--- config.mk ---
export PLATFORM = ihp-sg13g2
export DESIGN_NAME = pc_fetch_unit_flat
export DESIGN_NICKNAME = d
export VERILOG_FILES = /design/src/rtl/pc_fetch_unit_pkg.sv /design/src/rtl/pc_fetch_unit_if.sv /design/src/rtl/pc_fetch_unit_return_stack.sv /design/src/rtl/pc_fetch_unit.sv /design/src/flat_wrapper.sv
export SDC_FILE = /design/constraint.sdc
export NUM_CORES = 1
export LEC_CHECK = 0
export ABC_AREA = 1
export BUFFER_PORTS_ARGS = -buffer_cell sg13g2_buf_2
export CORE_ASPECT_RATIO = 1.1
export CORE_UTILIZATION = 50
export CTS_CLUSTER_SIZE = 5
export DETAILED_ROUTE_END_ITERATION = 12
export PLACE_DENSITY = 0.74
export RECOVER_POWER = 25
export SLEW_MARGIN = 5
export SYNTH_ARGS = -nofsm -noshare
export SYNTH_HDL_FRONTEND = slang
export SYNTH_SLANG_ARGS = --single-unit
--- constraint.sdc ---
create_clock -name clk -period 1.4 [get_ports clk]
set_input_delay 0.14 -clock clk [delete_from_list [all_inputs] [get_ports clk]]
set_output_delay 0.14 -clock clk [all_outputs]
set_load 0.01 [all_outputs]
--- src/rtl/pc_fetch_unit_pkg.sv ---
// Shared definitions for the PIC16F fetch path: default widths, the NOP
// encoding and the PC-source selection used by pc_fetch_unit.
package pc_fetch_unit_pkg;

  localparam int PC_WIDTH_DEF    = 13;
  localparam int INSTR_WIDTH_DEF = 14;
  localparam int STACK_DEPTH_DEF = 8;

  localparam logic [13:0] NOP_WORD = 14'h0000;

  typedef enum logic [2:0] {
    PC_HOLD,
    PC_INCR,
    PC_JUMP,
    PC_CALL,
    PC_RET
  } pc_sel_e;

  // Return beats call beats goto beats increment; anything lower is ignored.
  function automatic pc_sel_e pc_select(input logic pop, input logic call,
                                        input logic jump, input logic incr);
    if (pop)       return PC_RET;
    else if (call) return PC_CALL;
    else if (jump) return PC_JUMP;
    else if (incr) return PC_INCR;
    else           return PC_HOLD;
  endfunction

endpackage

--- src/rtl/pc_fetch_unit_if.sv ---
// Decoder/program-memory side of the fetch unit: branch/fetch controls in,
// fetch address, instruction register and stack status out.
interface pc_fetch_unit_if
  import pc_fetch_unit_pkg::*;
#(
  parameter int PC_WIDTH    = PC_WIDTH_DEF,
  parameter int INSTR_WIDTH = INSTR_WIDTH_DEF
) ();

  logic                   pc_incr_en;
  logic                   pc_j_en;
  logic                   pc_j_and_push_en;
  logic                   pc_j_by_pop_en;
  logic                   instr_rd_en;
  logic                   instr_flush;
  logic [PC_WIDTH-12:0]   pclath_hi;
  logic [PC_WIDTH-1:0]    prog_addr;
  logic [INSTR_WIDTH-1:0] prog_data;
  logic [INSTR_WIDTH-1:0] instr_current;
  logic [PC_WIDTH-1:0]    pc;
  logic                   stack_ovf;
  logic                   stack_unf;

  modport master (
    output pc_incr_en, pc_j_en, pc_j_and_push_en, pc_j_by_pop_en,
    output instr_rd_en, instr_flush, pclath_hi, prog_data,
    input  prog_addr, instr_current, pc, stack_ovf, stack_unf
  );

  modport slave (
    input  pc_incr_en, pc_j_en, pc_j_and_push_en, pc_j_by_pop_en,
    input  instr_rd_en, instr_flush, pclath_hi, prog_data,
    output prog_addr, instr_current, pc, stack_ovf, stack_unf
  );

endinterface

--- src/rtl/pc_fetch_unit_return_stack.sv ---
// Circular hardware return stack: oldest entry is overwritten on overflow,
// a stale entry is returned on underflow, both events latch sticky flags.
module return_stack #(
  parameter int DEPTH = 8,
  parameter int WIDTH = 13
) (
  input  logic             clk,
  input  logic             rst,
  input  logic             push,
  input  logic             pop,
  input  logic [WIDTH-1:0] din,
  output logic [WIDTH-1:0] dout,
  output logic             ovf,
  output logic             unf
);

  localparam int SP_W  = $clog2(DEPTH);
  localparam int OCC_W = $clog2(DEPTH + 1);

  logic [WIDTH-1:0] mem [DEPTH];
  logic [SP_W-1:0]  sp_reg, sp_next, sp_dec;
  logic [OCC_W-1:0] occ_reg, occ_next;
  logic             ovf_reg, ovf_next;
  logic             unf_reg, unf_next;

  // Pop must deliver the return address on the same edge, so the read is
  // combinational from the entry just below the pointer.
  assign sp_dec = sp_reg - SP_W'(1);
  assign dout   = mem[sp_dec];
  assign ovf    = ovf_reg;
  assign unf    = unf_reg;

  always_comb begin
    sp_next  = sp_reg;
    occ_next = occ_reg;
    ovf_next = ovf_reg;
    unf_next = unf_reg;
    if (pop) begin
      sp_next = sp_dec;
      if (occ_reg == '0) unf_next = 1'b1;
      else               occ_next = occ_reg - OCC_W'(1);
    end else if (push) begin
      sp_next = sp_reg + SP_W'(1);
      if (occ_reg == OCC_W'(DEPTH)) ovf_next = 1'b1;
      else                          occ_next = occ_reg + OCC_W'(1);
    end
  end

  always_ff @(posedge clk or negedge rst) begin
    if (!rst) begin
      sp_reg  <= '0;
      occ_reg <= '0;
      ovf_reg <= 1'b0;
      unf_reg <= 1'b0;
    end else begin
      sp_reg  <= sp_next;
      occ_reg <= occ_next;
      ovf_reg <= ovf_next;
      unf_reg <= unf_next;
    end
  end

  always_ff @(posedge clk) begin
    if (push && !pop) mem[sp_reg] <= din;
  end

endmodule

--- src/rtl/pc_fetch_unit.sv ---
// Program counter, instruction register and return stack for the PIC16F
// core; PC always points at the next word to prefetch.
module pc_fetch_unit
  import pc_fetch_unit_pkg::*;
#(
  parameter int PC_WIDTH    = PC_WIDTH_DEF,
  parameter int INSTR_WIDTH = INSTR_WIDTH_DEF,
  parameter int STACK_DEPTH = STACK_DEPTH_DEF
) (
  input  logic             clk,
  input  logic             rst,
  pc_fetch_unit_if.slave   bus
);

  logic [PC_WIDTH-1:0]    pc_reg, pc_next;
  logic [INSTR_WIDTH-1:0] ir_reg, ir_next;
  logic [PC_WIDTH-1:0]    jump_target;
  logic [PC_WIDTH-1:0]    stack_dout;
  logic                   stack_push;
  logic                   stack_pop;
  pc_sel_e                pc_sel;

  assign pc_sel      = pc_select(bus.pc_j_by_pop_en, bus.pc_j_and_push_en,
                                 bus.pc_j_en, bus.pc_incr_en);
  assign jump_target = {bus.pclath_hi, ir_reg[10:0]};
  assign stack_pop   = (pc_sel == PC_RET);
  assign stack_push  = (pc_sel == PC_CALL);

  return_stack #(
    .DEPTH (STACK_DEPTH),
    .WIDTH (PC_WIDTH)
  ) u_stack (
    .clk  (clk),
    .rst  (rst),
    .push (stack_push),
    .pop  (stack_pop),
    .din  (pc_reg),
    .dout (stack_dout),
    .ovf  (bus.stack_ovf),
    .unf  (bus.stack_unf)
  );

  always_comb begin
    pc_next = pc_reg;
    case (pc_sel)
      PC_RET:           pc_next = stack_dout;
      PC_CALL, PC_JUMP: pc_next = jump_target;
      PC_INCR:          pc_next = pc_reg + PC_WIDTH'(1);
      default:          pc_next = pc_reg;
    endcase
  end

  // Flush wins so a skipped or branched-over word never reaches the decoder.
  always_comb begin
    ir_next = ir_reg;
    if (bus.instr_flush)      ir_next = INSTR_WIDTH'(NOP_WORD);
    else if (bus.instr_rd_en) ir_next = bus.prog_data;
  end

  always_ff @(posedge clk or negedge rst) begin
    if (!rst) begin
      pc_reg <= '0;
      ir_reg <= INSTR_WIDTH'(NOP_WORD);
    end else begin
      pc_reg <= pc_next;
      ir_reg <= ir_next;
    end
  end

  assign bus.prog_addr     = pc_reg;
  assign bus.pc            = pc_reg;
  assign bus.instr_current = ir_reg;

endmodule
--- src/flat_wrapper.sv ---
// flat-port wrapper written by rule: the top's interface ports become plain ports
module pc_fetch_unit_flat import pc_fetch_unit_pkg::*;
#(
  parameter int PC_WIDTH    = PC_WIDTH_DEF,
  parameter int INSTR_WIDTH = INSTR_WIDTH_DEF,
  parameter int STACK_DEPTH = STACK_DEPTH_DEF
)
  (clk, rst, bus_pc_incr_en, bus_pc_j_en, bus_pc_j_and_push_en, bus_pc_j_by_pop_en, bus_instr_rd_en, bus_instr_flush, bus_pclath_hi, bus_prog_data, bus_prog_addr, bus_instr_current, bus_pc, bus_stack_ovf, bus_stack_unf);
  pc_fetch_unit_if #(.PC_WIDTH(PC_WIDTH), .INSTR_WIDTH(INSTR_WIDTH)) bus_i ();
  input  logic clk;
  input  logic rst;
  input wire logic [$bits(bus_i.pc_incr_en)-1:0] bus_pc_incr_en;
  input wire logic [$bits(bus_i.pc_j_en)-1:0] bus_pc_j_en;
  input wire logic [$bits(bus_i.pc_j_and_push_en)-1:0] bus_pc_j_and_push_en;
  input wire logic [$bits(bus_i.pc_j_by_pop_en)-1:0] bus_pc_j_by_pop_en;
  input wire logic [$bits(bus_i.instr_rd_en)-1:0] bus_instr_rd_en;
  input wire logic [$bits(bus_i.instr_flush)-1:0] bus_instr_flush;
  input wire logic [$bits(bus_i.pclath_hi)-1:0] bus_pclath_hi;
  input wire logic [$bits(bus_i.prog_data)-1:0] bus_prog_data;
  output wire logic [$bits(bus_i.prog_addr)-1:0] bus_prog_addr;
  output wire logic [$bits(bus_i.instr_current)-1:0] bus_instr_current;
  output wire logic [$bits(bus_i.pc)-1:0] bus_pc;
  output wire logic [$bits(bus_i.stack_ovf)-1:0] bus_stack_ovf;
  output wire logic [$bits(bus_i.stack_unf)-1:0] bus_stack_unf;
  assign bus_i.pc_incr_en = bus_pc_incr_en;
  assign bus_i.pc_j_en = bus_pc_j_en;
  assign bus_i.pc_j_and_push_en = bus_pc_j_and_push_en;
  assign bus_i.pc_j_by_pop_en = bus_pc_j_by_pop_en;
  assign bus_i.instr_rd_en = bus_instr_rd_en;
  assign bus_i.instr_flush = bus_instr_flush;
  assign bus_i.pclath_hi = bus_pclath_hi;
  assign bus_i.prog_data = bus_prog_data;
  assign bus_prog_addr = bus_i.prog_addr;
  assign bus_instr_current = bus_i.instr_current;
  assign bus_pc = bus_i.pc;
  assign bus_stack_ovf = bus_i.stack_ovf;
  assign bus_stack_unf = bus_i.stack_unf;
  pc_fetch_unit #(.PC_WIDTH(PC_WIDTH), .INSTR_WIDTH(INSTR_WIDTH), .STACK_DEPTH(STACK_DEPTH)) u_core (.clk(clk), .rst(rst), .bus(bus_i));
endmodule
==> reports/qor.csv, run 1 <==
stage,metric,value,unit
yosys,syn-cell-area,11600,µm²
finish,fillers,1040,
power,fin_total_pwr,17.3,mW
drt,drt-metal2-wl,13900,µm
drt,viasPerCell,6.23,
yosys,synth_cell_types,22,
cts,htree_levels,5,
yosys,synth_area_per_cell,16.5,µm²
finish,drive_above_1_share,14.6,%
sta,finalWorstSetupSlack,22.1,ps
floorplan,fp.dieW,180,µm
power,p_int,12.7,mW
floorplan,die_area,35200,µm²
yosys,yosys-top-cells-area,"dfrbpq_1 59%, nand2_1 6.8%, o21ai_1 6.7%",
run_status,outcome,finished with violations,
drt,drt_iter0_markers,433,
finish,areaGrowthSynthToFinish,30.7,%
drt,wirelength,26200,µm
cts,clock_latency,380,ps
yosys,ys_ff_latch,140,
drt,route.metal3.wl,10700,µm
placement,placedCellCount,905,
grt,grt_max_degree,17,
yosys,yosys_warnings,1,
floorplan,taps,0,
placement,place_ws,33.3,ps
placement,io_buffer_count,65,
drt,drtPass1Iterations,4,
finish,fin_util,67.7,%
finish,layout.cells.non_filler,987,
yosys,synth_top_area_share,58.9,%
drt,vias,6146,
placement,dpl.hpwl,18700,µm
run_status,violations,max-fanout violations,
grt,grt_usage,9.87,%
power,netSwitchingPower,4.64,mW
yosys,synth-seq-area-share,58.9,%
floorplan,initial_core_util,51.8,%
cts,cts_sinks,140,
worst_setup_path,critPathLaunchType,flop,
sta,slew_headroom,87.7,%
finish,largest_register_ff_count,104,
drt,metal4WireLength,1570,µm
yosys,synth_top_area_cell,dfrbpq_1,
sta,period_needed,1380,ps
finish,diodes,0,
worst_setup_path,crit_required,1660,ps
sta,finalSetupViolCount,0,
placement,gp_congestion,0.545,
power,power_frac_seq,48.7,%
drt,drcViolationCount,0,
cts,cts_tree,done,
power,max-vdd-ir-drop,0.0238,V
finish,final_common_cell,dfrbpq_1,
power,sw_frac_of_total,26.8,%
sta,maxSlewViolCount,0,
cts,clkSlewWorstSetupHoldPaths,30,ps
sta,tightest_slew,310,ps
worst_setup_path,path_max_fanout,5,
worst_hold_path,hp-class,in -> reg,
sta,drv_fanout,1,
cts,clockBufferDepth,3,
finish,design_area,15200,µm²
sta,finClkSkew,21.5,ps
sta,timing.final.crit_share,98.4,%
cts,cts_buffers,49,
sta,max_clock_freq,726,MHz
floorplan,io_pins,66,
flow_run,cap_violations,0,
floorplan,die_h,195,µm
finish,nets,1001,
power,pwr-share-clk,28.2,%
floorplan,rows,41,
sta,rsz0062_at_grt,true,
drt,wire_per_inst,26.5,µm
power,power.density,1140,nW/µm²
grt,grt_pass1_wl,40500,µm
grt,antenna_found_initial,0,
cts,cts_root_buf,buf_8,
yosys,postSynthCellCount,705,
grt,grt_pass1_vias,5976,
placement,placed_area,13300,µm²
grt,overflow,0,
power,p_leak,568,nW
power,combPwrFrac,23.1,%
drt,ant_nets,0,
floorplan,core-area,22500,µm²
sta,finalHoldViolCount,0,
finish,layout_common_cells,"137 x dfrbpq_1, 108 x nand2_1, 104 x tiehi, 86 x o21ai_1, 79 x buf_1",
worst_setup_path,crit_type,reg -> reg,
worst_setup_path,arrival,1630,ps
worst_setup_path,end_kind,flop,
per-layer routing:
| layer | vias up | GRT usage, % | part of all wire, % |
|---|---|---|---|
| Metal1 | 2969 | - | - |
| Metal2 | 2885 | 26.6 | 53 |
| Metal3 | 290 | 14.0 | 41 |
| Metal4 | 2 | 0.456 | 6.0 |
| Metal5 | - | 0 | 0.057 |
cell families (layout without fill, tap and decap cells):
family / Yosys count / in the layout / synth area share, %
flops: 140 / 140 / 58.9
other cells: 1 / 104 / 0.0624
compound gates: 212 / 212 / 17.9
simple gates: 232 / 232 / 15.7
buf+inv: 111 / 290 / 6.25
xor+xnor: 9 / 9 / 1.12
worst max-delay path, stage by stage, from the launching register on:
cell and delay (ps):
dfrbpq_2 200, nand3_1 140, nor3_2 140, nand4_1 190, nor3_2 220, nand3_1 150, nand2_1 60, nand3_1 80
a21oi_1 70
per-stage QoR:
stage / setup TNS, ps / hold slack (ps)
6_report: 0 / 37.1
2_1_floorplan: 0 / 237
3_3_place_gp: 0 / 275
5_1_grt: -216 / 6.48
3_5_place_dp: 0 / 279
4_1_cts: 0 / 13.7
cell type report:
class	instances	area, µm²	share of cell area (%)
Sequential cell	140	6860	45.1
Multi-Input combinational cell	453	4060	26.7
Timing Repair Buffer	182	1710	11.2
Clock buffer	49	1500	9.89
Tie cell	104	755	4.96
Inverter	47	256	1.68
Clock inverter	12	65.3	0.429
Yosys cell counts:
library cell and n:
dfrbpq_1 140, nand2_1 109, o21ai_1 86, a22oi_1 63, buf_1 60, nor2_1 59
a21oi_1 54, inv_1 47, nand3_1 38, and2_1 8, a221oi_1 7, nand4_1 7
xnor2_1 6, buf_2 4, nand2b_1 4, nor2b_1 3, xor2_1 3, a21o_1 2
nor3_2 2, and3_1 1, nor3_1 1, tiehi 1
what timing repair did:
item / in CTS / in global routing
setup buffers: 0 / 5
resized for setup: 0 / 8
setup endpoints to repair: 0 / 51
endpoints found under the hold margin: 17 / 1
hold buffers: 15 / 1
power by group through the flow:
stage / sequential (mW) / clock (mW) / combinational [mW]
floorplan: 8.23 / 0 / 2.41
global placement: 8.38 / 0 / 3.73
detailed placement: 8.43 / 0 / 3.86
CTS: 8.40 / 4.89 / 3.93
global route: 8.53 / 5.10 / 4.43
finish: 8.42 / 4.89 / 4.00
worst paths after layout:
| check | startpoint | to | slack, ps | cells after the start |
|---|---|---|---|---|
| setup / recovery | u_core.bus.pc[1] | u_core.bus.pc[12] | 20 | 8 |
| max in group asynchronous | rst | u_core.bus.pc[10] | 630 | 3 |
| setup reg to reg | u_core.bus.pc[1] | u_core.bus.pc[12] | 20 | 8 |
| hold reg to reg | u_core.u_stack.ovf | u_core.u_stack.ovf | 280 | 1 |
| min in group asynchronous | rst | u_core.bus.pc[1] | 440 | 2 |
| hold / removal | bus_instr_rd_en | u_core.bus.instr_current[12] | 40 | 4 |
No activity file was read; power rests on OpenSTA's default activity.
==> run 2: changes to the inputs <==
- PLACE_DENSITY: 0.74 -> 0.73
- SYNTH_HIERARCHICAL: unset -> 1
==> run 2 against run 1 <==
The run still ends with max-fanout violations unresolved. Highest routed layer unchanged. Sequential power fell by 1%. Critical path depth fell by 3. Register-to-register slack improved by 70 ps. Sequential share of layout area fell by 1.3 points. Largest cell class unchanged. Sequential cell count did not move. Fmax rose by 5.5%. Design area rose by 3.0%. Critical path type unchanged. Final cell count rose by 6.2%. First-iteration DRC count rose by 0.69%. Global-route usage fell by 0.47 points.
==> reports/qor.csv, run 2 <==
stage,metric,value,unit,change
worst_setup_path,crit_type,reg -> reg,,unchanged
power,combPwrFrac,25.4,%,was 23.1%
finish,areaGrowthSynthToFinish,25.1,%,was 30.7%
yosys,synth_top_area_cell,dfrbpq_1,,unchanged
drt,wire_per_inst,24.0,µm,was 26.5 µm
power,p_leak,649,nW,was 568 nW
power,pwr-share-clk,27.4,%,was 28.2%
placement,place_ws,63.1,ps,was 33.3 ps
sta,finClkSkew,5.20,ps,was 21.5 ps
run_status,outcome,finished with violations,,unchanged
floorplan,initial_core_util,51.3,%,was 51.8%
worst_setup_path,path_max_fanout,7,,was 5
drt,wirelength,25200,µm,was 26200 µm
yosys,synth_cell_types,28,,was 22
worst_setup_path,path_delay_family,simple AND/OR/NAND/NOR gates,,unchanged
finish,final_common_cell,o21ai_1,,was dfrbpq_1
power,sw_frac_of_total,27.5,%,was 26.8%
worst_setup_path,arrival,1540,ps,was 1630 ps
sta,finalHoldViolCount,0,,unchanged
cts,cts_buffers,49,,unchanged
floorplan,core-area,24400,µm²,was 22500 µm²
cts,cts_sinks,140,,unchanged
yosys,synth_area_per_cell,16.1,µm²,was 16.5 µm²
worst_setup_path,path_cells,"buf_1, nor3_2, nand2_1, buf_2, o21ai_1",,"was nand3_1, nor3_2, nand4_1, nor3_2, nand3_1, nand2_1, nand3_1, a21oi_1"
yosys,yosys_warnings,5,,was 1
finish,drive_above_1_share,16.2,%,was 14.6%
finish,largest_register_ff_count,104,,unchanged
grt,antenna_found_initial,0,,unchanged
flow_run,cap_violations,0,,unchanged
sta,rsz0062_at_grt,true,,unchanged
cts,cts_root_buf,buf_8,,unchanged
grt,grt_max_degree,17,,unchanged
yosys,yosys-top-cells-area,"dfrbpq_1 55%, o21ai_1 11%, nand2_1 8.4%",,"was dfrbpq_1 59%, nand2_1 6.8%, o21ai_1 6.7%"
placement,placed_area,13800,µm²,was 13300 µm²
power,power_frac_seq,47.2,%,was 48.7%
cts,clock_latency,370,ps,was 380 ps
finish,diodes,0,,unchanged
yosys,synth-seq-area-share,54.8,%,was 58.9%
finish,nets,1062,,was 1001
yosys,synth_top_area_share,54.8,%,was 58.9%
power,power.density,1130,nW/µm²,was 1140 nW/µm²
floorplan,die_area,37400,µm²,was 35200 µm²
sta,period_needed,1310,ps,was 1380 ps
cts,post-cts-setup-buffer-count,0,,unchanged
floorplan,io_pins,66,,unchanged
power,netSwitchingPower,4.86,mW,was 4.64 mW
worst_setup_path,end_kind,flop,,unchanged
power,p_int,12.8,mW,was 12.7 mW
finish,design_area,15700,µm²,was 15200 µm²
sta,finalWorstSetupSlack,93.5,ps,was 22.1 ps
worst_setup_path,cp_num_buf_inv,2,,was 0
grt,grt_pass1_wl,39900,µm,was 40500 µm
worst_setup_path,critPathMaxStageDelay,310,ps,was 220 ps
cts,cts_tree,done,,unchanged
yosys,synth_commonest_cells,"151 x o21ai_1, 145 x nand2_1, 140 x dfrbpq_1",,"was 140 x dfrbpq_1, 109 x nand2_1, 86 x o21ai_1"
sta,finalSetupViolCount,0,,unchanged
placement,gp_congestion,0.491,,was 0.545
worst_hold_path,hp-class,in -> reg,,unchanged
cts,clockBufferDepth,3,,unchanged
worst_setup_path,critPathLaunchType,flop,,unchanged
drt,viasPerCell,5.81,,was 6.23
power,fin_total_pwr,17.7,mW,was 17.3 mW
sta,max_clock_freq,765,MHz,was 726 MHz
worst_setup_path,slowest_stage,nand2_1,,was nor3_2
yosys,yosysMostFrequentCell,o21ai_1,,was dfrbpq_1
yosys,ys_ff_latch,140,,unchanged
worst_setup_path,crit_required,1630,ps,was 1660 ps
yosys,ys.flop_type,dfrbpq_1,,unchanged
placement,io_buffer_count,65,,unchanged
run_status,violations,max-fanout violations,,unchanged
yosys,postSynthCellCount,776,,was 705
drt,drtPass1Iterations,5,,was 4
cts,clkSlewWorstSetupHoldPaths,20,ps,was 30 ps
floorplan,fp.dieW,186,µm,was 180 µm
drt,ant_nets,0,,unchanged
yosys,syn-cell-area,12500,µm²,was 11600 µm²
grt,overflow,0,,unchanged
grt,grt_usage,9.40,%,was 9.87%
sta,slew_headroom,87.4,%,was 87.7%
drt,drt_iter0_markers,436,,was 433
finish,layout_common_cells,"151 x o21ai_1, 145 x nand2_1, 138 x dfrbpq_1, 104 x tiehi",,"was 137 x dfrbpq_1, 108 x nand2_1, 104 x tiehi, 86 x o21ai_1, 79 x buf_1"
sta,drv_fanout,1,,unchanged
floorplan,die_h,201,µm,was 195 µm
drt,drcViolationCount,0,,unchanged
placement,dpl.hpwl,18900,µm,was 18700 µm
power,max-vdd-ir-drop,0.0151,V,was 0.0238 V
drt,vias,6084,,was 6146
floorplan,rows,43,,was 41
sta,tightest_slew,316,ps,was 310 ps
grt,grt_pass1_vias,5983,,was 5976
sta,maxSlewViolCount,0,,unchanged
cts,htree_levels,5,,unchanged
sta,timing.final.crit_share,93.3,%,was 98.4%
floorplan,taps,0,,unchanged
-- run 2: cell types whose count changed after synthesis, sizes merged, moves of 20 or more --
cell   delta
a22oi    -23
inv      +30
nand2    +40
nand3    -20
o21ai    +65
-- run 2: path summary, 6_finish.rpt --
check                                    startpoint                            to  slack [ps]  cells after the start
min reg2reg                      u_core/u_stack/ovf            u_core/u_stack/ovf         280                      1
min in group asynchronous                       rst  u_core/bus.instr_current[11]         190                      2
min                                bus_pclath_hi[0]             u_core/bus.pc[11]          10                      3
max reg2reg                u_core/u_stack/sp_reg[0]      u_core/u_stack/mem[0][5]          90                      5
max                        u_core/u_stack/sp_reg[0]      u_core/u_stack/mem[0][5]          90                      5
max in group asynchronous                       rst            u_core/u_stack/ovf        1050                      2
-- run 2: per-layer routing --
metal   track usage, %  part of all wire [%]  wire [µm]  vias to the layer above
Metal5               0                  0.16         40                        -
Metal4           0.312                   4.5       1130                        5
Metal3            14.1                    42      10500                      205
Metal2            24.3                    54      13600                     2755
Metal1               -                     -          -                     3119
-- run 2: power groups by stage --
stage	Sequential, mW	Combinational [mW]	Clock (mW)
after floorplan	8.26	3.01	0
after global placement	8.35	4.34	0
after detailed placement	8.37	4.41	0
after CTS	8.34	4.48	4.88
after global routing	8.47	5.01	5.09
final	8.34	4.49	4.85
-- run 2: area by class of cell --
type | instances | area [µm²]
Sequential cell | 140 | 6860
Clock inverter | 12 | 65.3
Tie cell | 104 | 755
Multi-Input combinational cell | 497 | 4420
Inverter | 77 | 432
Fill cell | 1246 | 8760
Clock buffer | 49 | 1500
Timing Repair Buffer | 169 | 1630
-- run 2: worst register-to-register path, stage by stage (launching register included) --
cell and delay [ps]:
dfrbpq_2 210, buf_1 170, nor3_2 200, nand2_1 310
buf_2 180, o21ai_1 90
-- run 2: metrics by stage --
step | TNS [ps] | hold WS (ps) | instances | utilization, %
6_report | 0 | 14.3 | 1048 | 64.1
5_1_grt | -73.4 | 10.6 | 1048 | 64.1
4_1_cts | 0 | 1.63 | 1048 | 64.1
3_5_place_dp | 0 | 276 | 972 | 56.7
3_3_place_gp | 0 | 272 | 972 | 56.7
2_1_floorplan | 0 | 237 | 879 | -
-- run 2: cells by family after synthesis --
group                     Yosys count  synth area share, %
other                               1               0.0580
AOI/OAI and AO/OA                 246                 18.9
xor gates and xnor gates            8                0.928
and+or+nand+nor                   243                 15.4
buffers and inverters             138                 9.89
DFF                               140                 54.8
-- run 2: timing repair --
action	CTS	global route
hold buffers	15	0
endpoints found under the hold margin	15	0
setup endpoints to repair	0	37
resized for setup	0	6
==> run 3: changes to the inputs <==
- PLACE_DENSITY: 0.73 -> 0.71
==> run 3 against run 2 <==
The flow still finishes with violations (max-fanout violations). Routed wire length is 4.4% higher. Largest power group unchanged. Sequential cell count stayed put. Setup slack better by 16 ps. Clock skew is 9.4 ps higher. First-iteration DRC count is 8.7% higher. Clock power is 1% higher. Clock-buffer cell count stayed put. Design area hardly changed. Utilization is 0.052 points higher. Sequential share of layout area hardly changed. Hold slack better by 17 ps.
==> reports/qor.csv, run 3 (synthesized netlist as in run 2, its figures left out) <==
stage,metric,value,unit,change
worst_hold_path,hp-class,in -> reg,,unchanged
cts,clockBufferDepth,3,,unchanged
cts,cts_buffers,49,,unchanged
sta,timing.final.crit_share,92.2,%,was 93.3%
finish,diodes,0,,unchanged
cts,htree_levels,5,,unchanged
sta,rsz0062_at_grt,true,,unchanged
placement,place_ws,66.3,ps,was 63.1 ps
worst_setup_path,path_delay_family,compound AO/OA/AOI/OAI gates,,was simple AND/OR/NAND/NOR gates
finish,largest_register_ff_count,104,,unchanged
run_status,violations,max-fanout violations,,unchanged
drt,drcViolationCount,0,,unchanged
floorplan,die_area,37400,µm²,unchanged
floorplan,io_pins,66,,unchanged
placement,dpl.hpwl,19400,µm,was 18900 µm
placement,placed_area,13800,µm²,about the same
sta,maxSlewViolCount,0,,unchanged
sta,finalWorstSetupSlack,110,ps,was 93.5 ps
grt,grt_max_degree,17,,unchanged
drt,wire_per_inst,25.0,µm,was 24.0 µm
power,max-vdd-ir-drop,0.0501,V,was 0.0151 V
cts,clkSlewWorstSetupHoldPaths,30,ps,was 20 ps
worst_setup_path,critPathLaunchType,flop,,unchanged
sta,finClkSkew,14.6,ps,was 5.20 ps
cts,clock_latency,380,ps,was 370 ps
finish,multi_input_comb_area,4420,µm²,about the same
finish,areaGrowthSynthToFinish,25.2,%,was 25.1%
floorplan,die_h,201,µm,unchanged
floorplan,initial_core_util,51.3,%,unchanged
worst_setup_path,path_cells,"inv_1, buf_2, buf_1, o21ai_1, a22oi_1, nor2_2, a21oi_2, a221oi_1, a21oi_1",,"was buf_1, nor3_2, nand2_1, buf_2, o21ai_1"
drt,drt_iter0_markers,474,,was 436
sta,tightest_slew,315,ps,was 316 ps
finish,nets,1066,,was 1062
run_status,outcome,finished with violations,,unchanged
drt,vias,6126,,was 6084
sta,setup_tns,0,ps,unchanged
floorplan,taps,0,,unchanged
power,p_leak,655,nW,was 649 nW
floorplan,fp.dieW,186,µm,unchanged
cts,cts_root_buf,buf_8,,unchanged
grt,antenna_found_initial,0,,unchanged
sta,finalHoldViolCount,0,,unchanged
finish,seq_area,6860,µm²,about the same
finish,design_area,15700,µm²,about the same
worst_setup_path,end_kind,flop,,unchanged
grt,grt_pass1_wl,40800,µm,was 39900 µm
worst_setup_path,critPathMaxStageDelay,210,ps,was 310 ps
drt,viasPerCell,5.82,,was 5.81
finish,drive_above_1_share,16.3,%,was 16.2%
drt,ant_nets,0,,unchanged
power,power.density,1130,nW/µm²,about the same
worst_setup_path,crit_required,1650,ps,was 1630 ps
sta,period_needed,1290,ps,was 1310 ps
sta,drv_fanout,1,,unchanged
grt,grt_pass1_vias,6026,,was 5983
cts,cts_tree,done,,unchanged
floorplan,rows,43,,unchanged
worst_setup_path,crit_type,reg -> reg,,unchanged
finish,fillers,1207,,was 1246
sta,max_clock_freq,775,MHz,was 765 MHz
worst_setup_path,slowest_stage,dfrbpq_2,,was nand2_1
cts,cts_sinks,140,,unchanged
worst_setup_path,cp_num_buf_inv,3,,was 2
placement,gp_congestion,0.507,,was 0.491
worst_setup_path,arrival,1540,ps,about the same
placement,placedCellCount,974,,was 972
finish,final_common_cell,o21ai_1,,unchanged
placement,io_buffer_count,65,,unchanged
sta,finalSetupViolCount,0,,unchanged
drt,wirelength,26300,µm,was 25200 µm
flow_run,cap_violations,0,,unchanged
sta,holdWs,31.3,ps,was 14.3 ps
grt,overflow,0,,unchanged
grt,grt_usage,9.76,%,was 9.40%
finish,layout_common_cells,"151 x o21ai_1, 143 x nand2_1, 139 x dfrbpq_1, 104 x tiehi, 87 x buf_2",,"was 151 x o21ai_1, 145 x nand2_1, 138 x dfrbpq_1, 104 x tiehi"
finish,layout.cells.non_filler,1052,,was 1048
worst_setup_path,path_max_fanout,7,,unchanged
drt,drtPass1Iterations,7,,was 5
sta,slew_headroom,87.5,%,was 87.4%
floorplan,core-area,24400,µm²,unchanged
run 3: what timing repair did:
item,in CTS,in global routing
endpoints found under the setup margin,0,14
hold buffers,14,0
endpoints found under the hold margin,14,0
resized for setup,0,8
setup buffers,0,3
run 3: layout make-up:
| cell class | instances | area share (%) |
|---|---|---|
| clock buffer | 49 | 9.60 |
| timing repair buffer | 173 | 10.4 |
| multi-input combinational | 497 | 28.2 |
| tie | 104 | 4.82 |
| clock inverter | 12 | 0.417 |
| sequential | 140 | 43.8 |
| inverter | 77 | 2.74 |
run 3: report_power, final:
| part | switching (mW) | total, mW | internal, mW |
|---|---|---|---|
| combinational | 2.80 | 4.48 | 1.68 |
| clock | 1.48 | 4.90 | 3.41 |
| sequential | 0.645 | 8.34 | 7.70 |
run 3: metal layers:
metal | routed length (µm) | track usage [%] | share of wire (%) | vias up
Metal5 | 69 | 0 | 0.26 | -
Metal4 | 1560 | 0.468 | 5.9 | 10
Metal3 | 10800 | 14.4 | 41 | 200
Metal2 | 13900 | 25.4 | 53 | 2787
Metal1 | - | - | - | 3129
run 3: through the flow:
step | util [%] | total power [mW]
after detailed placement | 56.7 | 12.8
after global routing | 64.2 | 18.6
after floorplan | - | 11.3
after CTS | 64.0 | 17.8
final | 64.2 | 17.7
after global placement | 56.7 | 12.7
run 3: tightest hold or removal path: stages:
cell      delay, ps
buf_2            50
a221oi_1         70
a21oi_1          80
run 3: worst paths after layout:
path	startpoint	to	slack (ps)	cells past startpoint
worst max-delay path	u_core/u_stack/sp_reg[1]	u_core/bus.pc[12]	110	9
worst min-delay path	bus_pclath_hi[1]	u_core/bus.pc[12]	30	3
worst max register to register	u_core/u_stack/sp_reg[1]	u_core/bus.pc[12]	110	9
worst min register to register	u_core/u_stack/ovf	u_core/u_stack/ovf	280	1
max in group asynchronous	rst	u_core/u_stack/ovf	1080	2
min in group asynchronous	rst	u_core/bus.instr_current[8]	180	2
